### config.mk
export PLATFORM = asap7
export DESIGN_NAME = fetch_pc_unit
export DESIGN_NICKNAME = d
export VERILOG_FILES = /design/src/rtl/fetch_pc_unit.sv
export SDC_FILE = /design/constraint.sdc
export NUM_CORES = 2
export LEC_CHECK = 0
export BUFFER_PORTS_ARGS = -buffer_cell BUFx2_ASAP7_75t_R
export CORE_MARGIN = 1
export CORE_UTILIZATION = 60
export CORNER = BC
export DETAILED_ROUTE_END_ITERATION = 10
export GPL_ROUTABILITY_DRIVEN = 0
export PLACE_DENSITY = 0.84
export REMOVE_ABC_BUFFERS = 1
export SLEW_MARGIN = 20
export SYNTH_ARGS = -nofsm -noshare
export SYNTH_HDL_FRONTEND = slang
export SYNTH_SLANG_ARGS = --single-unit
export TNS_END_PERCENT = 20
### constraint.sdc
# times in ps, capacitances in fF
create_clock -name clk -period 795 [get_ports clk]
set_input_delay 39.75 -clock clk [delete_from_list [all_inputs] [get_ports clk]]
set_output_delay 39.75 -clock clk [all_outputs]
set_load 0.5 [all_outputs]
### src/rtl/fetch_pc_unit.sv
// Fetch-stage program counter with a direct-mapped branch target buffer.
// The BTB is read combinationally at the current fetch address to choose the
// next PC. Execute-stage resolutions train it one clock edge later. A
// mispredict redirect overrides both prediction and stall.
module fetch_pc_unit #(
  parameter logic [31:0] RESET_PC    = 32'h0000_0000,
  parameter int          BTB_ENTRIES = 16
) (
  input  logic        clk,
  input  logic        rst,
  input  logic        en,
  input  logic        mispredict,
  input  logic [31:0] redirect_pc,
  input  logic        upd_valid,
  input  logic [31:0] upd_pc,
  input  logic        upd_taken,
  input  logic [31:0] upd_target,
  output logic [31:0] pc_out,
  output logic [31:0] pc4_out,
  output logic        prediction_out,
  output logic        flush_out
);

  localparam int IDX   = $clog2(BTB_ENTRIES);
  localparam int TAG_W = 30 - IDX;

  // Word-aligned PC: only bits [31:2] are stored, so bits [1:0] are always zero.
  logic [29:0] pc_q, pc_d;

  // BTB storage, one register set per entry so that reset can clear every entry at once.
  logic             valid_q [BTB_ENTRIES];
  logic [TAG_W-1:0] tag_q   [BTB_ENTRIES];
  logic [29:0]      tgt_q   [BTB_ENTRIES];
  logic [1:0]       ctr_q   [BTB_ENTRIES];

  // Lookup side (fetch address).
  logic [IDX-1:0]   rd_idx;
  logic [TAG_W-1:0] rd_tag;
  logic             rd_hit;
  logic [29:0]      pred_tgt;

  // Update side (resolved instruction from execute).
  logic [IDX-1:0]   wr_idx;
  logic [TAG_W-1:0] wr_tag;
  logic             wr_hit;
  logic [1:0]       wr_ctr_d;

  // The two low address bits of these inputs do not matter for word-aligned fetch.
  logic unused_low_bits;
  assign unused_low_bits = ^{upd_pc[1:0], upd_target[1:0], redirect_pc[1:0]};

  assign pc_out    = {pc_q, 2'b00};
  assign pc4_out   = pc_out + 32'd4;
  assign flush_out = mispredict;

  // Combinational BTB read at the current fetch address.
  // It sees pre-update contents when an update targets the same entry.
  always_comb begin
    rd_idx         = pc_q[IDX-1:0];
    rd_tag         = pc_q[29:IDX];
    rd_hit         = valid_q[rd_idx] && (tag_q[rd_idx] == rd_tag);
    pred_tgt       = tgt_q[rd_idx];
    prediction_out = rd_hit && ctr_q[rd_idx][1];
  end

  // Decode the resolved branch against the BTB and form its trained counter value.
  always_comb begin
    wr_idx   = upd_pc[IDX+1:2];
    wr_tag   = upd_pc[31:IDX+2];
    wr_hit   = valid_q[wr_idx] && (tag_q[wr_idx] == wr_tag);
    wr_ctr_d = ctr_q[wr_idx];
    if (upd_taken) begin
      if (ctr_q[wr_idx] != 2'b11) wr_ctr_d = ctr_q[wr_idx] + 2'd1;
    end else begin
      if (ctr_q[wr_idx] != 2'b00) wr_ctr_d = ctr_q[wr_idx] - 2'd1;
    end
  end

  // Next-PC priority: redirect, then stall, then predicted target, then sequential.
  always_comb begin
    pc_d = pc4_out[31:2];
    if (mispredict) begin
      pc_d = redirect_pc[31:2];
    end else if (!en) begin
      pc_d = pc_q;
    end else if (prediction_out) begin
      pc_d = pred_tgt;
    end
  end

  // PC register. Reset has priority over everything else.
  always_ff @(posedge clk) begin
    if (!rst) begin
      pc_q <= RESET_PC[31:2];
    end else begin
      pc_q <= pc_d;
    end
  end

  for (genvar gi = 0; gi < BTB_ENTRIES; gi++) begin : g_btb
    logic sel;
    assign sel = upd_valid && (wr_idx == IDX'(gi));

    // Entry training: a hit bumps the counter (and the target if taken).
    // A taken miss allocates the entry with a weakly-taken counter.
    // A not-taken miss leaves the entry alone.
    always_ff @(posedge clk) begin
      if (!rst) begin
        valid_q[gi] <= 1'b0;
        tag_q[gi]   <= '0;
        tgt_q[gi]   <= '0;
        ctr_q[gi]   <= 2'b01;
      end else if (sel) begin
        if (wr_hit) begin
          ctr_q[gi] <= wr_ctr_d;
          if (upd_taken) tgt_q[gi] <= upd_target[31:2];
        end else if (upd_taken) begin
          valid_q[gi] <= 1'b1;
          tag_q[gi]   <= wr_tag;
          tgt_q[gi]   <= upd_target[31:2];
          ctr_q[gi]   <= 2'b10;
        end
      end
    end
  end

endmodule

After elaboration in Yosys (flattened, before gate mapping)
Memory sizes are Yosys's and may differ from the RTL's. A register that Yosys moved wholly into a read port is not among the register bits.
Index checks and enable logic that the tools add are counted.
- memories kept: 4
- bits in writable memories: 944
- register bits after elaboration: 30
- word-level logic and storage cells: 403
- add/sub/neg operators: 3
- reductions and logical operators: 22
- bitwise operators: 96
- mux-type cells: 259
- equal/unequal tests: 18
- memory list (memory ; words ; width ; rd ports ; clocked after memory_dff ; wr ports ; line ; RTL):
    tgt_q ; 16 ; 30 ; 1 ; 1 ; 16 ; 33 ; logic [29:0] tgt_q [BTB_ENTRIES];
    tag_q ; 16 ; 26 ; 2 ; 1 ; 16 ; 32 ; logic [TAG_W-1:0] tag_q [BTB_ENTRIES];
    ctr_q ; 16 ; 2 ; 2 ; 1 ; 16 ; 34 ; logic [1:0] ctr_q [BTB_ENTRIES];
    valid_q ; 16 ; 1 ; 2 ; 1 ; 16 ; 31 ; logic valid_q [BTB_ENTRIES];
- operator list (cell ; number):
    2-to-1 mux 30 bit ; 35
    2-to-1 mux 26 bit ; 16
    2-to-1 mux 1 bit ; 165
    OR 1 bit ; 96
    2-to-1 mux 2 bit ; 35
    == test 26 bit ; 2
    adder 32 x 3 -> 32 bit, second input constant ; 1
    == test 4 bit, second input constant ; 8
    2-to-1 mux 4 bit ; 8
    logical AND 1 bit ; 19
    == test 4 x 3 -> 1 bit, second input constant ; 4
    == test 4 x 2 -> 1 bit, second input constant ; 2
    == test 4 x 1 -> 1 bit, second input constant ; 1
    logical NOT 4 bit ; 1
    nonzero test 2 bit ; 2
    adder 2 x 1 -> 2 bit, second input constant ; 1
    != test 2 bit, second input constant ; 1
    subtractor 2 x 1 -> 2 bit, second input constant ; 1

Longest topological paths before layout
An unclocked memory read counts as a cell.
- word-level depth: 9
- gate-level depth with buffers: 16
- depth with buffers taken out: 11

Least setup slack after synthesis
Ideal clock, no wire load.
- kind: register to output
- start point: reg pc_q[4]
- end point: out pc4_out[31]
- arrival time: 356.2 ps
- required time: 755.2 ps
- setup slack: 399.1 ps
- cell stages (with the launch flop): 10
- path buffers: 0
- path through: DFFHQNx1 > OR5x1 > OR5x1 > OR4x1 > OR3x1 > OR5x1 > OR2x2 > OR5x1 > OR4x1 > XNOR2x1
- cells in the longest elaborated chain, start to end: 1
- ends and longest elaborated chain (element ; line ; RTL):
    start: declaration ; 28 ; logic [29:0] pc_q, pc_d;
    start signal: assignment ; 94 ; pc_q <= RESET_PC[31:2];
    start signal: assignment ; 96 ; pc_q <= pc_d;
    adder 32 x 3 -> 32 bit ; 53 ; assign pc4_out = pc_out + 32'd4;
    end: declaration ; 19 ; output logic [31:0] pc4_out,
No other way between the ends.

==> flow_metrics.env <==
export IMPL_dr_wl_m4_mm=4.98
export IMPL_slew_violations=34
export IMPL_max_slew_margin_rel_pct=-4.21
export IMPL_tightest_slew_ps=333
export IMPL_p_leak_nw=611
export IMPL_fp_dieArea_sq_mm=0.00154
export IMPL_violations="slew limit"
export IMPL_yosys_warnings=1
export IMPL_p_clk_share_pct=35.3
export IMPL_drtIter0Drc=2537
export IMPL_synth_area_leaders="DFFHQNx1 (34%), AO21x1 (11%), AND3x1 (10%), OA211x2 (9.3%), NAND2x1 (7.3%)"
export IMPL_sw_frac_of_total_pct=27.2
export IMPL_start_util_pct=60.4
export IMPL_wl_mm=24.7
export IMPL_grt_pass1_wl_mm=35.0
export IMPL_synth_cells=7330
export IMPL_io_pins=168
export IMPL_drc_errors=0
export IMPL_portBuffers=157
export IMPL_hold_viol=0
export IMPL_whs_ps=2.49
export IMPL_routedWlPerCell_um=3.30
export IMPL_num_rows=137
export IMPL_synthTopCellsByCount="AO21x1 (1038), DFFHQNx1 (978), AND3x1 (950), INVx1 (887), BUFx2 (741)"
export IMPL_cts_tree="done"
export IMPL_syn_area_sq_um=830
export IMPL_drt_pass1_iterations=6
export IMPL_critPathMaxFanout=50
export IMPL_min_period_ps=673
export IMPL_ys_flop_type="DFFHQNx1"
export IMPL_first_global_vias=59265
export IMPL_status="finished with violations"
export IMPL_arrival_ps=633
export IMPL_wl_m3_mm=11.9
export IMPL_die_x_um=39.2
export IMPL_vias_per_cell=9.27
export IMPL_num_vias=69436
export IMPL_pwr_share_comb_pct=17.0
export IMPL_p_per_area_mw_per_mm2=4700
export IMPL_timing_max_cap_violations=0
export IMPL_cts_resized_gates=0
export IMPL_yosys_area_top_type="DFFHQNx1"
export IMPL_ys_ff_latch=978
export IMPL_antenna_cells=0
export IMPL_clkLatencyLatePin_ps=88
export IMPL_wl_m2_mm=6.85
export IMPL_async_reset_ff_share_pct=0
export IMPL_cp_end_kind="output pin"
export IMPL_rsz0062_at_grt="false"
export IMPL_root_buffer="BUFx8"
export IMPL_grt_remaining_overflow=0
export IMPL_syn_avg_cell_area_sq_um=0.113
export IMPL_area_growth_pct=2.10
export IMPL_final_net_count=7206
export IMPL_seq_area_frac_synth_pct=34.3
export IMPL_numCtsBuffers=49
export IMPL_die_y_um=39.2
export IMPL_power_net_switching_w=0.00109
export IMPL_critPathRequiredTime_ps=755
export IMPL_synth_top_area_share_pct=34.3
export IMPL_hp_class="in2reg"
export IMPL_path_clk_slew_ps=17
export IMPL_finClkSkew_ps=12.3
export IMPL_cts_max_level=2
export IMPL_clk_path_buf_depth=3
export IMPL_max_freq_mhz=1490
export IMPL_coreArea_sq_mm=0.00137
export IMPL_layout_drive_gt1_share_pct=25.4
export IMPL_p_int_w=0.00290
export IMPL_grt_usage_pct=18.4
export IMPL_ant_nets=0
export IMPL_fin_crit_sh_pct=84.6
export IMPL_pwr_share_seq_pct=47.7
export IMPL_critical_path_class="reg2out"
export IMPL_grt_max_degree=148
export IMPL_synth_most_common_cell="AO21x1"
export IMPL_peakVddDrop_mv=2.54
export IMPL_cts_sinks=978
export IMPL_start_kind="flip-flop"
export IMPL_utilization_pct=61.7
export IMPL_finalSetupViolations=0
export IMPL_synth_cell_types=41
export IMPL_place_hpwl_mm=14.0
-- through the flow --
| stage | setup TNS, ps | instance area, sq um | instances | setup slack [ps] | power [W] |
|---|---|---|---|---|---|
| 3_3_place_gp | 0 | 809 | 7188 | 209 | 0.00259 |
| 5_1_grt | 0 | 848 | 7487 | 114 | 0.00402 |
| 2_1_floorplan | -305134 | 776 | 6589 | -2423 | 0.00291 |
| 4_1_cts | 0 | 845 | 7473 | 143 | 0.00394 |
| 3_5_place_dp | 0 | 809 | 7188 | 207 | 0.00259 |
| 6_report | 0 | 848 | 7487 | 122 | 0.00398 |
-- registers in the layout, indices dropped and copies added (netlist names), named ones only --
name and flops:
ctr_q 32, pc_q 30, tag_q 416, tgt_q 480, valid_q 16
-- logic make-up (layout without fill, tap and decap cells) --
kind of cell | Yosys count | in the layout | synth area share [%]
buffers and inverters | 1631 | 1442 | 11.2
adder cells (fa/ha/maj) | 2 | 2 | 0.0316
AO/OA/AOI/OAI | 2012 | 2012 | 25.2
AND/OR/NAND/NOR | 2678 | 2678 | 28.7
XOR/XNOR | 28 | 28 | 0.544
flip-flops | 978 | 978 | 34.3
other | 1 | 4 | 0.00527
-- area by class of cell --
type	instances	area (sq um)
inverters	887	38.9
clock inverters	11	1.78
tie cells	4	0.175
well taps	343	10.0
repair buffers	464	39.3
multi-input cells	4720	452
clock buffers	80	19.9
fillers	6800	527
flip-flops and latches	978	285
-- worst max-delay path, stage by stage, from the launching register on --
cell	delay, ps
DFFHQNx3	79
INVx3	73
BUFx6f	41
NAND2x1	25
OA33x2	39
NAND2x1	16
XNOR2x2	28
OR5x1	43
NOR3x1	16
NAND3x1	14
INVx1	78
BUFx2	31
-- placed cells by master, fill, tap and decap left out, types with 160 or more instances in the layout --
cell,count
NAND2x1,695
AND3x1,950
NOR2x1,160
OR3x1,314
OA211x2,659
AND2x2,366
INVx1,879
DFFHQNx1,974
AO21x1,1038
BUFx2,359
-- final timing paths --
| check | start | end | slack, ps | cells past startpoint |
|---|---|---|---|---|
| max | flip-flop | prediction_out | 122 | 11 |
| min | rst | tgt_q[2][1] | 2 | 4 |
| max reg2reg | flip-flop | pc_q[25] | 206 | 12 |
| min reg2reg | valid_q[8] | valid_q[8] | 38 | 1 |
-- routing by layer --
layer / GRT usage (%) / up-vias / share of wire [%]
M1: - / 24440 / -
M2: 40.8 / 36434 / 28
M3: 37.8 / 7804 / 48
M4: 6.49 / 726 / 20
M5: 4.33 / 28 / 3.7
M6: 0.0922 / 4 / 0.13
M7: 0.145 / - / 0.089
-- power groups by stage --
| stage | logic (W) | registers (W) | clock network, W |
|---|---|---|---|
| finish | 0.000677 | 0.00190 | 0.00140 |
| global placement | 0.000623 | 0.00197 | 0 |
| floorplan | 0.000906 | 0.00201 | 0 |
| global route | 0.000687 | 0.00190 | 0.00144 |
| detailed placement | 0.000628 | 0.00197 | 0 |
| CTS | 0.000652 | 0.00190 | 0.00139 |
-- timing repair --
action,4_1_cts,5_1_grt
setup buffers,0,0
endpoints found under the hold margin,932,0
hold buffers,194,0
Power figures use the tool's default switching activity.
